This design was run with a modified .lib file in place of the original IHP SG13G2 PDK's. Gate delays, capacitances and power were changed (see the excerpt below), so these are not the results of the original IHP SG13G2. The PDK's .lef, .gds and wire RC files are unchanged.

### src/rtl/pkt_out_reader.sv
// pkt_out_reader: read side of the packet buffer.
// Accepts (pid, length) transmit requests, reads the stored beats of the slot
// out of packet memory, streams them downstream through a 4-entry output FIFO
// with ready/valid, and returns the pid to the allocator once the final beat
// has been accepted. Memory address is {pid, beat}; read data returns one
// cycle after the strobe.
module pkt_out_reader #(
    parameter int DATA_WIDTH = 512,
    parameter int CTRL_WIDTH = 8,
    parameter int PID_WIDTH  = 9,
    parameter int BEAT_BITS  = 5,
    parameter int LEN_WIDTH  = 8
) (
    input  logic                             clk,
    input  logic                             reset,
    input  logic                             req_valid,
    output logic                             req_ready,
    input  logic [PID_WIDTH-1:0]             req_pid,
    input  logic [LEN_WIDTH-1:0]             req_len,
    output logic                             mem_rd_en,
    output logic [PID_WIDTH+BEAT_BITS-1:0]   mem_rd_addr,
    input  logic [DATA_WIDTH+CTRL_WIDTH-1:0] mem_rd_data,
    output logic                             out_valid,
    input  logic                             out_rdy,
    output logic [DATA_WIDTH-1:0]            out_data,
    output logic [CTRL_WIDTH-1:0]            out_ctl,
    output logic                             out_last,
    output logic                             pid_free_valid,
    output logic [PID_WIDTH-1:0]             pid_free
);

    // Beat counter is one bit wider than the beat index so a full slot
    // (2**BEAT_BITS beats) can be represented without wrapping to zero.
    localparam int CNT_WIDTH  = BEAT_BITS + 1;
    localparam int FIFO_DEPTH = 4;
    localparam int PTR_WIDTH  = 2;
    localparam int OCC_WIDTH  = 3;
    localparam logic [CNT_WIDTH-1:0] MAX_BEATS = CNT_WIDTH'(2 ** BEAT_BITS);

    typedef enum logic [1:0] {
        IDLE,
        READ,
        DRAIN,
        FREE
    } state_t;

    state_t                 state;
    logic [PID_WIDTH-1:0]   pid;
    logic [CNT_WIDTH-1:0]   len_eff;
    logic [CNT_WIDTH-1:0]   beat;
    logic [CNT_WIDTH-1:0]   len_clamped;

    // One read may be outstanding in the memory pipeline at any time.
    logic                   rd_inflight;
    logic                   rd_inflight_last;

    logic [DATA_WIDTH-1:0]  fifo_data [FIFO_DEPTH];
    logic [CTRL_WIDTH-1:0]  fifo_ctl  [FIFO_DEPTH];
    logic                   fifo_last [FIFO_DEPTH];
    logic [PTR_WIDTH-1:0]   wr_ptr;
    logic [PTR_WIDTH-1:0]   rd_ptr;
    logic [OCC_WIDTH-1:0]   fifo_occ;

    logic                   credit_ok;
    logic                   issue;
    logic                   last_issue;
    logic                   push;
    logic                   pop;

    // Requests longer than a slot are clamped to a full slot so the address
    // never crosses into the neighbouring pid.
    assign len_clamped = (req_len > LEN_WIDTH'(MAX_BEATS)) ? MAX_BEATS
                                                           : req_len[CNT_WIDTH-1:0];

    // A read is only issued when the FIFO is guaranteed room for it, counting
    // the read already travelling through memory.
    assign credit_ok  = (fifo_occ + OCC_WIDTH'(rd_inflight)) < OCC_WIDTH'(FIFO_DEPTH);
    assign issue      = (state == READ) && credit_ok;
    assign last_issue = issue && (beat == len_eff - CNT_WIDTH'(1));

    assign mem_rd_en   = issue;
    assign mem_rd_addr = {pid, beat[BEAT_BITS-1:0]};

    assign push      = rd_inflight;
    assign out_valid = (fifo_occ != '0);
    assign pop       = out_valid && out_rdy;

    assign out_data = fifo_data[rd_ptr];
    assign out_ctl  = fifo_ctl[rd_ptr];
    assign out_last = fifo_last[rd_ptr];

    // Request/transmit/free sequencing: IDLE -> READ -> DRAIN -> FREE -> IDLE.
    // NOTE: state registers use non-blocking assignments so every flop samples
    // pre-edge values regardless of block ordering.
    always_ff @(posedge clk or negedge reset) begin
        if (!reset) begin
            state          <= IDLE;
            req_ready      <= 1'b0;
            pid            <= '0;
            len_eff        <= '0;
            beat           <= '0;
            pid_free_valid <= 1'b0;
            pid_free       <= '0;
        end else begin
            pid_free_valid <= 1'b0;
            case (state)
                IDLE: begin
                    if (req_valid && req_ready) begin
                        pid       <= req_pid;
                        len_eff   <= len_clamped;
                        beat      <= '0;
                        req_ready <= 1'b0;
                        if (len_clamped == '0) begin
                            // Zero-length request: drop it and free the pid at once.
                            state          <= FREE;
                            pid_free_valid <= 1'b1;
                            pid_free       <= req_pid;
                        end else begin
                            state <= READ;
                        end
                    end else begin
                        req_ready <= 1'b1;
                    end
                end
                READ: begin
                    if (issue) begin
                        beat <= beat + CNT_WIDTH'(1);
                        if (last_issue) begin
                            state <= DRAIN;
                        end
                    end
                end
                DRAIN: begin
                    if (pop && out_last) begin
                        state          <= FREE;
                        pid_free_valid <= 1'b1;
                        pid_free       <= pid;
                    end
                end
                FREE: begin
                    state     <= IDLE;
                    req_ready <= 1'b1;
                end
                default: begin
                    state     <= IDLE;
                    req_ready <= 1'b0;
                end
            endcase
        end
    end

    // Track the read in the memory pipeline and whether it carries the last beat.
    always_ff @(posedge clk or negedge reset) begin
        if (!reset) begin
            rd_inflight      <= 1'b0;
            rd_inflight_last <= 1'b0;
        end else begin
            rd_inflight      <= issue;
            rd_inflight_last <= last_issue;
        end
    end

    // Output FIFO: push returning read data, pop on downstream handshake.
    // NOTE: the small FIFO storage is reset so the beat outputs read as zero
    // during and right after reset; a large RAM would not be reset.
    always_ff @(posedge clk or negedge reset) begin
        if (!reset) begin
            wr_ptr   <= '0;
            rd_ptr   <= '0;
            fifo_occ <= '0;
            for (int i = 0; i < FIFO_DEPTH; i++) begin
                fifo_data[i] <= '0;
                fifo_ctl[i]  <= '0;
                fifo_last[i] <= 1'b0;
            end
        end else begin
            if (push) begin
                fifo_data[wr_ptr] <= mem_rd_data[DATA_WIDTH+CTRL_WIDTH-1:CTRL_WIDTH];
                fifo_ctl[wr_ptr]  <= mem_rd_data[CTRL_WIDTH-1:0];
                fifo_last[wr_ptr] <= rd_inflight_last;
                wr_ptr            <= wr_ptr + PTR_WIDTH'(1);
            end
            if (pop) begin
                rd_ptr <= rd_ptr + PTR_WIDTH'(1);
            end
            fifo_occ <= fifo_occ + OCC_WIDTH'(push) - OCC_WIDTH'(pop);
        end
    end

endmodule

### config.mk
export PLATFORM = ihp-sg13g2
export DESIGN_NAME = pkt_out_reader
export DESIGN_NICKNAME = d
export VERILOG_FILES = /design/src/rtl/pkt_out_reader.sv
export SDC_FILE = /design/constraint.sdc
export NUM_CORES = 2
export LEC_CHECK = 0
export BUFFER_PORTS_ARGS = -buffer_cell sg13g2_buf_2
export CORE_MARGIN = 20
export CORE_UTILIZATION = 35
export CTS_CLUSTER_DIAMETER = 200
export CTS_CLUSTER_SIZE = 8
export DETAILED_ROUTE_END_ITERATION = 6
export LIB_FILES = /design/modified/sg13g2_stdcell_typ_1p20V_25C.lib
export SYNTH_ARGS = -nofsm -noshare
export SYNTH_HDL_FRONTEND = slang
export SYNTH_SLANG_ARGS = --single-unit
### constraint.sdc
create_clock -name clk -period 5.1 [get_ports clk]
set_input_delay 1.53 -clock clk [delete_from_list [all_inputs] [get_ports clk]]
set_output_delay 1.53 -clock clk [all_outputs]
set_load 0.01 [all_outputs]
### ihp-sg13g2_excerpts/config.mk
# From ihp-sg13g2/config.mk (excerpt)
# A value set with ?= is a default, which the design's own settings replace.
export DONT_USE_CELLS += \
sg13g2_lgcp_1 \
sg13g2_sighold \
sg13g2_slgcp_1 \
sg13g2_dfrbp_2
export IO_PLACER_V ?= Metal2
export IO_PLACER_H ?= Metal3
export CORE_MARGIN ?= 17.5
export PLACE_DENSITY ?= 0.65
export MIN_ROUTING_LAYER    ?= Metal2
export MAX_ROUTING_LAYER    ?= Metal5
### ihp-sg13g2_excerpts/tech.lef
# From ihp-sg13g2/lef/sg13g2_tech.lef (excerpt)
LAYER Metal2
  TYPE ROUTING ;
  DIRECTION VERTICAL ;
  PITCH 0.48 ;
  WIDTH 0.20 ;
END Metal2
LAYER Metal3
  TYPE ROUTING ;
  DIRECTION HORIZONTAL ;
  PITCH 0.42 ;
  WIDTH 0.20 ;
END Metal3
LAYER Metal4
  TYPE ROUTING ;
  DIRECTION VERTICAL ;
  PITCH 0.48 ;
  WIDTH 0.20 ;
END Metal4
LAYER Metal5
  TYPE ROUTING ;
  DIRECTION HORIZONTAL ;
  PITCH 0.42 ;
  WIDTH 0.20 ;
END Metal5
# From ihp-sg13g2/lef/sg13g2_stdcell.lef (excerpt)
SITE CoreSite
  CLASS CORE ;
  SIZE 0.48 BY 3.78 ;
END CoreSite
### ihp-sg13g2_excerpts/setRC.tcl
# From ihp-sg13g2/setRC.tcl (excerpt)
# kohm/um and pF/um, for estimates until the routed wires are extracted.
set_layer_rc -layer Metal2 -resistance 2.53519E-03 -capacitance 1.69121E-04
set_layer_rc -layer Metal3 -resistance 1.54329E-03 -capacitance 1.82832E-04
set_layer_rc -layer Metal4 -resistance 6.31424E-04 -capacitance 1.66454E-04
set_layer_rc -layer Metal5 -resistance 6.84051E-04 -capacitance 8.57431E-05
set_wire_rc -signal -resistance 2.07259E-03 -capacitance 1.73072E-04
set_wire_rc -clock -resistance 2.48603E-03 -capacitance 1.44812E-04
### ihp-sg13g2_excerpts/modified/cells.lib
/* Modified .lib (not the original IHP SG13G2 values) */
/* An excerpt, not the whole library; the values are the modified ones that the flow read. Cells:
   for some kinds of gate, the type with the most instances after synthesis. It also covers part of
   the worst setup path after synthesis. Some of that path's arcs have their delay table, with only
   the index points near the path's slews and loads. Of an arc's conditions, only those that set its
   delay on the path are kept. Further tables are examples, with their first few index points only.
   Everything else is left out. */
/* /design/modified/sg13g2_stdcell_typ_1p20V_25C.lib (modified) */
library (sg13g2_stdcell_typ_1p20V_25C) {
  delay_model : table_lookup;
  capacitive_load_unit (1,pf);
  leakage_power_unit : "1pW";
  time_unit : "1ns";
  voltage_unit : "1V";
  nom_voltage : 1.2;
  power_lut_template (POWER_7x7ds1) {
    variable_1 : input_transition_time;
    variable_2 : total_output_net_capacitance;
  }
  lu_table_template (TIMING_DELAY_7x7ds1) {
    variable_1 : input_net_transition;
    variable_2 : total_output_net_capacitance;
  }
  power_lut_template (passive_POWER_7x1ds1) {
    variable_1 : input_transition_time;
  }
  cell (sg13g2_a22oi_1) {
    area : 10.8486;
    cell_leakage_power : 170.804;
    pin (Y) {
      direction : "output";
      function : "!((A1*A2)+(B1*B2))";
      max_capacitance : 0.3;
      timing () {
        related_pin : "A1";
        timing_sense : negative_unate;
        timing_type : combinational;
        cell_rise (TIMING_DELAY_7x7ds1) {
          index_1 ("0.0186, 0.0966, 0.174");
          index_2 ("0.001, 0.0234, 0.039");
          values ( \
            "0.0757054, 0.25977, 0.386037", \
            "0.114839, 0.306398, 0.433188", \
            "0.138111, 0.345211, 0.473134" \
          );
        }
      }
    }
    pin (A1) {
      direction : "input";
      capacitance : 0.00273118;
    }
    pin (A2) {
      direction : "input";
      capacitance : 0.00272421;
    }
    pin (B1) {
      direction : "input";
      capacitance : 0.00267333;
    }
    pin (B2) {
      direction : "input";
      capacitance : 0.00265354;
    }
  }
  cell (sg13g2_and4_1) {
    area : 14.5152;
    cell_leakage_power : 176.214;
    pin (X) {
      direction : "output";
      function : "(A*B*C*D)";
      max_capacitance : 0.3;
      timing () {
        related_pin : "A";
        timing_sense : positive_unate;
        timing_type : combinational;
        cell_rise (TIMING_DELAY_7x7ds1) {
          index_1 ("0.0186, 0.0966");
          index_2 ("0.001, 0.0234");
          values ( \
            "0.118334, 0.204516", \
            "0.149614, 0.23651" \
          );
        }
      }
    }
    pin (A) {
      direction : "input";
      capacitance : 0.00248826;
    }
    pin (B) {
      direction : "input";
      capacitance : 0.00262058;
    }
    pin (C) {
      direction : "input";
      capacitance : 0.00261575;
    }
    pin (D) {
      direction : "input";
      capacitance : 0.00262411;
    }
  }
  cell (sg13g2_buf_1) {
    area : 7.2576;
    cell_leakage_power : 152.237;
    pin (X) {
      direction : "output";
      function : "A";
      max_capacitance : 0.3;
      timing () {
        related_pin : "A";
        timing_sense : positive_unate;
        timing_type : combinational;
        cell_rise (TIMING_DELAY_7x7ds1) {
          index_1 ("0.0186, 0.0966");
          index_2 ("0.001, 0.0234, 0.039, 0.0648, 0.108");
          values ( \
            "0.0516889, 0.119928, 0.165247, 0.240052, 0.365008", \
            "0.0862933, 0.155197, 0.20059, 0.275278, 0.400425" \
          );
        }
      }
      internal_power () {
        related_pin : "A";
        rise_power (POWER_7x7ds1) {
          index_1 ("0.0186, 0.0966");
          index_2 ("0.001, 0.0234");
          values ( \
            "0.0084002, 0.0090029", \
            "0.00800128, 0.00849529" \
          );
        }
      }
    }
    pin (A) {
      direction : "input";
      capacitance : 0.00201442;
    }
  }
  cell (sg13g2_dfrbpq_1) {
    area : 48.9888;
    cell_leakage_power : 990.401;
    pin (Q) {
      direction : "output";
      function : "IQ";
      max_capacitance : 0.3;
      timing () {
        related_pin : "CLK";
        timing_sense : non_unate;
        timing_type : rising_edge;
        cell_rise (TIMING_DELAY_7x7ds1) {
          index_1 ("0.0186, 0.0966, 0.174");
          index_2 ("0.001, 0.0234, 0.039");
          values ( \
            "0.203206, 0.288023, 0.344334", \
            "0.252048, 0.337613, 0.394074", \
            "0.285418, 0.370825, 0.427272" \
          );
        }
      }
    }
    pin (CLK) {
      direction : "input";
      capacitance : 0.00227114;
      internal_power () {
        rise_power (passive_POWER_7x1ds1) {
          index_1 ("0.0186, 0.0966");
          values ( \
            "0.0149132, 0.0143917" \
          );
        }
      }
    }
    pin (D) {
      direction : "input";
      capacitance : 0.00116409;
    }
    pin (RESET_B) {
      direction : "input";
      capacitance : 0.00417106;
    }
    ff (IQ,IQN) {
      clear : "RESET_B'";
      clocked_on : "CLK";
      next_state : "D";
    }
  }
  cell (sg13g2_inv_1) {
    area : 5.4432;
    cell_leakage_power : 97.0249;
    pin (Y) {
      direction : "output";
      function : "!(A)";
      max_capacitance : 0.3;
      timing () {
        related_pin : "A";
        timing_sense : negative_unate;
        timing_type : combinational;
        cell_rise (TIMING_DELAY_7x7ds1) {
          index_1 ("0.0186, 0.0966, 0.174");
          index_2 ("0.001, 0.0234");
          values ( \
            "0.0376334, 0.155361", \
            "0.0728951, 0.233104", \
            "0.0905105, 0.294685" \
          );
        }
      }
    }
    pin (A) {
      direction : "input";
      capacitance : 0.00229396;
    }
  }
  cell (sg13g2_mux2_1) {
    area : 18.144;
    cell_leakage_power : 465.581;
    pin (X) {
      direction : "output";
      function : "(!S*A0)+(S*A1)";
      max_capacitance : 0.3;
      internal_power () {
        related_pin : "S";
        rise_power (POWER_7x7ds1) {
          index_1 ("0.0186, 0.0966, 0.174");
          index_2 ("0.001, 0.0234");
          values ( \
            "0.016792, 0.0174961", \
            "0.016623, 0.0172915", \
            "0.0165653, 0.0171028" \
          );
        }
      }
    }
    pin (A0) {
      direction : "input";
      capacitance : 0.00219663;
    }
    pin (A1) {
      direction : "input";
      capacitance : 0.00227884;
    }
    pin (S) {
      direction : "input";
      capacitance : 0.00398974;
    }
  }
  cell (sg13g2_mux4_1) {
    area : 38.1024;
    pin (X) {
      direction : "output";
      function : "(A0*(!S0*!S1))+(A1*(S0*!S1))+(A2*(!S0*S1))+(A3*(S0*S1))";
      max_capacitance : 0.3;
      timing () {
        related_pin : "S0";
        timing_sense : negative_unate;
        timing_type : combinational;
        when : "(A2 * !A3 * S1)";
        cell_fall (TIMING_DELAY_7x7ds1) {
          index_1 ("0.3294, 0.6408");
          index_2 ("0.001, 0.0234");
          values ( \
            "0.338407, 0.430204", \
            "0.401701, 0.493804" \
          );
        }
      }
    }
    pin (A0) {
      direction : "input";
      capacitance : 0.0021981;
    }
    pin (A1) {
      direction : "input";
      capacitance : 0.00218019;
    }
    pin (A2) {
      direction : "input";
      capacitance : 0.00219703;
    }
    pin (A3) {
      direction : "input";
      capacitance : 0.00224582;
    }
    pin (S0) {
      direction : "input";
      capacitance : 0.00651654;
    }
    pin (S1) {
      direction : "input";
      capacitance : 0.00396426;
    }
  }
  cell (sg13g2_nand3_1) {
    area : 9.072;
    cell_leakage_power : 152.573;
    pin (Y) {
      direction : "output";
      function : "!(A*B*C)";
      max_capacitance : 0.3;
      timing () {
        related_pin : "A";
        timing_sense : negative_unate;
        timing_type : combinational;
        cell_rise (TIMING_DELAY_7x7ds1) {
          index_1 ("0.0186, 0.0966, 0.174");
          index_2 ("0.001, 0.0234, 0.039");
          values ( \
            "0.0409898, 0.14302, 0.212202", \
            "0.0788707, 0.211789, 0.283195", \
            "0.097668, 0.266437, 0.346072" \
          );
        }
      }
    }
    pin (A) {
      direction : "input";
      capacitance : 0.00276458;
    }
    pin (B) {
      direction : "input";
      capacitance : 0.00288911;
    }
    pin (C) {
      direction : "input";
      capacitance : 0.00286;
    }
  }
  cell (sg13g2_nor2_1) {
    area : 7.2576;
    cell_leakage_power : 122.727;
    pin (Y) {
      direction : "output";
      function : "!(A+B)";
      max_capacitance : 0.3;
      timing () {
        related_pin : "A";
        timing_sense : negative_unate;
        timing_type : combinational;
        cell_rise (TIMING_DELAY_7x7ds1) {
          index_1 ("0.0186, 0.0966, 0.174");
          index_2 ("0.001, 0.0234, 0.039");
          values ( \
            "0.0788621, 0.325084, 0.493868", \
            "0.123348, 0.383595, 0.552947", \
            "0.14752, 0.434648, 0.606161" \
          );
        }
      }
    }
    pin (A) {
      direction : "input";
      capacitance : 0.00301027;
    }
    pin (B) {
      direction : "input";
      capacitance : 0.00288987;
    }
  }
  cell (sg13g2_o21ai_1) {
    area : 9.072;
    cell_leakage_power : 292.538;
    pin (Y) {
      direction : "output";
      function : "!((A1+A2)*B1)";
      max_capacitance : 0.3;
      timing () {
        related_pin : "A1";
        timing_sense : negative_unate;
        timing_type : combinational;
        cell_rise (TIMING_DELAY_7x7ds1) {
          index_1 ("0.0186, 0.0966, 0.174");
          index_2 ("0.001, 0.0234");
          values ( \
            "0.0815466, 0.272825", \
            "0.116325, 0.312359", \
            "0.138938, 0.346193" \
          );
        }
      }
    }
    pin (A1) {
      direction : "input";
      capacitance : 0.00252866;
    }
    pin (A2) {
      direction : "input";
      capacitance : 0.00250545;
    }
    pin (B1) {
      direction : "input";
      capacitance : 0.00240722;
    }
  }
  cell (sg13g2_or2_1) {
    area : 9.072;
    cell_leakage_power : 145.917;
    pin (X) {
      direction : "output";
      function : "(A+B)";
      max_capacitance : 0.3;
      timing () {
        related_pin : "A";
        timing_sense : positive_unate;
        timing_type : combinational;
        cell_rise (TIMING_DELAY_7x7ds1) {
          index_1 ("0.0186, 0.0966, 0.174");
          index_2 ("0.001, 0.0234");
          values ( \
            "0.0631307, 0.137022", \
            "0.104754, 0.179231", \
            "0.131597, 0.207048" \
          );
        }
      }
    }
    pin (A) {
      direction : "input";
      capacitance : 0.00209844;
    }
    pin (B) {
      direction : "input";
      capacitance : 0.00195255;
    }
  }
  cell (sg13g2_xnor2_1) {
    area : 14.5152;
    cell_leakage_power : 379.796;
    pin (Y) {
      direction : "output";
      function : "!(A^B)";
      max_capacitance : 0.3;
      timing () {
        related_pin : "A";
        timing_sense : non_unate;
        timing_type : combinational;
        cell_rise (TIMING_DELAY_7x7ds1) {
          index_1 ("0.0186, 0.0966, 0.174");
          index_2 ("0.001, 0.0234, 0.039");
          values ( \
            "0.0962811, 0.329955, 0.489134", \
            "0.14503, 0.386892, 0.546716", \
            "0.175314, 0.43607, 0.597274" \
          );
        }
      }
    }
    pin (A) {
      direction : "input";
      capacitance : 0.00607153;
    }
    pin (B) {
      direction : "input";
      capacitance : 0.00549537;
    }
  }
}
The following results are with the modified .lib, not the original.
Use of the excerpt's cells after synthesis
{ "synth_cell_usage": {"columns": ["lib_cell", "n", "area_um2"], "rows": [
  ["dfrbpq_1", 2127, 104199.2],
  ["mux2_1", 2115, 38374.6],
  ["buf_1", 801, 5813.3],
  ["mux4_1", 521, 19851.4],
  ["o21ai_1", 16, 145.2],
  ["inv_1", 15, 81.6],
  ["nand3_1", 14, 127.0],
  ["nor2_1", 10, 72.6],
  ["xnor2_1", 7, 101.6],
  ["a22oi_1", 3, 32.5],
  ["or2_1", 3, 27.2],
  ["and4_1", 1, 14.5],
  ["types not in the excerpt (17)", 161, 1542.2],
  ["all cells", 5794, 170382.9]
]} }

Worst setup path after synthesis, arc by arc
Ideal clock, no wire load.
{ "synth_launch": {"path_kind": "reg-to-output", "launch_clk_at_ns": 0.0000} }
{ "synth_path_arcs": {"columns": ["lib_cell", "arc", "edge_in_out", "input_slew_ns", "fanout", "load_pF", "cell_delay_ns"], "rows": [
  ["dfrbpq_1", "CLK->Q", "rise->rise", 0.0000, 1, 0.0020, 0.1955],
  ["buf_1", "A->X", "rise->rise", 0.0275, 5, 0.0159, 0.1012],
  ["buf_1", "A->X", "rise->rise", 0.0771, 8, 0.0171, 0.1270],
  ["buf_1", "A->X", "rise->rise", 0.0827, 7, 0.0153, 0.1240],
  ["buf_1", "A->X", "rise->rise", 0.0755, 10, 0.0777, 0.3030],
  ["mux4_1", "S0->X", "rise->fall", 0.3356, 1, 0.0100, 0.3766]
]} }
{ "synth_path_end": {"arrival_time_ns": 1.2272, "required_ns": 3.5700, "slack_ns": 2.3428} }

The following results are with the modified .lib, not the original.
==> summary.md <==
| Metric | Value |
|---|---|
| Setup Buffers After CTS | 0 |
| Least-Margin Pin Slew | 0.9640 ns |
| R2R Path End | fifo_data[241] |
| Total track usage | 0.08591 |
| Cell Int Power | 56450 uW |
| Final Setup Violations | 0 |
| Routability-driven placement congestion ratio | 0.5497 |
| Global route overflow | 0 |
| Final period util | 0.7984 |
| Starting density of the core | 0.3532 |
| Commonest non-fill, non-tap cell in the layout | dfrbpq_1 |
| CTS max path bufs | 4 |
| Number of cells on the worst reg-to-reg path | 7 |
| CP delay by family, top | buffers and inverters |
| Die width | about 740 um |
| Crit path max-delay cell type | dfrbpq_1 |
| DR pass1 iterations | 5 |
| VDD IR-drop max | 4775 uV |
| First-pass GRT wire length | ~540 mm |
| # IOs | 1089 |
| Max-fanout violation count | 2 |
| WS Path Type | flop to primary output |
| Remaining antenna violation count | 0 |
| Dpl cells | 6890 |
| Seq cells post-synth | about 2100 |
| Synth top area share | 0.6116 |
| Achievable frequency | 0.2456 GHz |
| Routed length on Metal3 | 162.2 mm |
| Setup tns final | 0 ns |
| Final wirelength | 377.6 mm |
| CP endpoint | out_data[256] |
| CP bufs+invs | 4 |
| YS warnings | 1 |
| Synth top area cells | dfrbpq_1 61%, mux2_1 23%, mux4_1 12% |
| Logic gate share of total power | 0.215 |
| Failing checks | max-fanout violations |
| Via count | 53690 |
| Fraction of the yosys area taken by sequential cells | 0.6116 |
| Sw Share | 0.1447 |
| PD cells | 334.1 mW/mm2 |
| Critical Path Start | rd_ptr[0] |
| Element type at the critical path start | flop |
| Initial antenna violation count | 28 |
| CP peak stage delay | 0.53 ns |
| R2R Path Start | push |
| Vias per cell | about 7.4 |
| Mapped cell area | between 0.15 and 0.2 mm2 |
| Crit. path cell count | 5 |
| Most common cell on crit path | buf_1 |
| Metal4 wire len | 7.237 mm |
| Setup crit end kind | primary output |
| Post-Synthesis Cells | between 5000 and 6000 |
| Final Hold Viols | 0 |
| Clock group share of total power | 0.316 |
| CTS H-tree lvls | 6 |
| Clk_skew | approximately 0.021 ns |
| Core area | 0.4824 mm2 |
| R2R Setup Slk | 2.16 ns |
| CP Max Fanout | 8 |
| Dominant cell type by area after synthesis | dfrbpq_1 |
| Cell Count, Final, Fillers Out | around 7300 |
| Clk sinks | between 2000 and 2500 |
| HP Class | flop to flop |
| Die Y | 737.7 um |
| Cts repair resizes | 0 |
| Pin count of the biggest net entering global routing | 17 |
| TritonCTS clock tree | built |
| Avg Cell Area, Syn | between 20 and 30 um2 |
| Fin. max-slew vios | 0 |
| MaxCap Viol Count | 0 |
| Data required, critical path | approximately 3.6 ns |
| Syn_nets | 6335 |
| Hold_buf cts | 0 |
| Vias in the first global route | 60170 |
| RSZ-0062 raised after global routing | false |
| Sequential power share | 0.469 |
| DR iter-0 viols | 2624 |
| Leak | between 30 and 40 uW |
| Synth cell types | 29 |
| Clk pin slew, worst setup/hold paths | 0.03 ns |
| Crit-path cells | buf_1, buf_1, buf_1, mux4_1, buf_2 |
| Share of cells above drive strength 1 | 0.2080 |
| Commonest non-fill, non-tap cells in the layout | 2127 x dfrbpq_1, 2115 x mux2_1, 1117 x buf_2 |
| Metal2 WL | 208.1 mm |
| NetSw | 9560 uW |
| Drt drc | 0 |
| Nets@finish | 7781 |
| Clock latency at the later pin of the worst-skew pair | 0.47 ns |
| Num rows | around 180 |
| TritonCTS Buffers | roughly 350 |
| Area Overhead vs Synth | 16.03% |
| DP HPWL | 293.3 mm |
| Worst Path Arrival | 2.54 ns |
| Status | complete, but fails checks |
| Tap Cells | 0 |
| CTS root buf | buf_16 |
| Minimum clock period | 4.072 ns |
| Die area | 0.5442 mm2 |
| Relative slew slack | 0.6156 |
| Port Buffer Count | 1088 |
| Routed len/inst | 51.80 um |
==> state kept, by name, summed over array words and instances (netlist names), 2 cells and up <==
| name | flops |
|---|---|
| beat | 6 |
| wr_ptr | 2 |
| rd_ptr | 2 |
| state | 2 |
| fifo_data | 2048 |
| len_eff | 6 |
| fifo_occ | 3 |
| pid | 9 |
| fifo_last | 4 |
| pid_free | 9 |
| fifo_ctl | 32 |
==> metal layers <==
| layer | vias up | part of all wire | global-route usage |
|---|---|---|---|
| Metal3 | 656 | 0.43 | 0.1342 |
| Metal4 | 10 | 0.019 | 0.002889 |
| Metal2 | 26900 | 0.55 | 0.2140 |
| Metal5 | - | 0.00019 | 0 |
| Metal1 | 26120 | - | - |
==> power groups by stage <==
stage	Sequential [uW]	Combinational, uW	Clock [uW]
after floorplan	31100	9600	0
final	31000	14200	20900
after CTS	31000	14400	20900
after global placement	31200	14300	0
after detailed placement	31200	14300	0
after global routing	31000	14800	21500
==> synthesized netlist by cell type <==
| cell | count |
|---|---|
| nor2b_2 | 1 |
| nor2_1 | 10 |
| buf_8 | 1 |
| and4_1 | 1 |
| nand3_1 | 14 |
| nor2b_1 | 4 |
| buf_1 | 801 |
| and2_1 | 1 |
| xor2_1 | 6 |
| a22oi_1 | 3 |
| or3_1 | 1 |
| nand2b_1 | 2 |
| o21ai_1 | 16 |
| a21oi_1 | 3 |
| nand3b_1 | 3 |
| inv_1 | 15 |
| buf_2 | 115 |
| nor4_1 | 2 |
| nor3_1 | 6 |
| nand2_1 | 9 |
| nor3_2 | 1 |
| mux2_1 | 2115 |
| buf_4 | 2 |
| or2_1 | 3 |
| nand4_1 | 3 |
| a221oi_1 | 1 |
| xnor2_1 | 7 |
| mux4_1 | 521 |
| dfrbpq_1 | 2127 |
==> worst register-to-register path: stages, from the launching register on <==
cell	delay, ns
dfrbpq_1	0.37
nand3_1	0.92
buf_4	0.32
buf_1	0.21
buf_1	0.29
buf_1	0.23
buf_1	0.23
mux2_1	0.21
==> stage by stage <==
step                      hold slack, ns  area [um2]    util  total power, uW  setup WS, ns
after detailed placement          0.3840      180300  0.3736            45490         1.322
final                             0.3892      197700  0.4098            66050         1.028
after floorplan                   0.3673      170400       -            40690         2.343
after global routing              0.3973      197700  0.4097            67340        0.4999
after global placement            0.3821      180300  0.3736            45430         1.360
after CTS                         0.3935      197600  0.4096            66260        0.6666
==> layout make-up <==
type | instances | area [um2]
timing repair buffer | 2015 | 16770
fill | 26800 | 284800
antenna | 16 | 87.09
clock buffer | 383 | 17350
inverter | 15 | 81.65
multi-input combinational | 2733 | 59200
sequential | 2127 | 104200
==> kinds of logic after synthesis <==
group,after synthesis,share of synthesized area
AO/OA/AOI/OAI,23,0.001288
multiplexers,2636,0.3417
AND/OR/NAND/NOR,61,0.003280
flip-flops,2127,0.6116
XOR/XNOR,13,0.001107
buffers and inverters,934,0.04103
==> worst min path at each step <==
stage / cells after the start / slack (ns) / end / start
4_1_cts: 1 / 0.39 / fifo_data[1834] / fifo_data[1834]
2_1_floorplan: 2 / 0.37 / len_eff[5] / len_eff[5]
3_3_place_gp: 1 / 0.38 / fifo_data[1587] / fifo_data[1587]
5_1_grt: 1 / 0.40 / fifo_data[1826] / fifo_data[1826]
6_report: 1 / 0.39 / fifo_data[641] / fifo_data[641]
3_5_place_dp: 1 / 0.38 / fifo_data[2011] / fifo_data[2011]
Note: power is estimated with default switching activity, not from simulation.
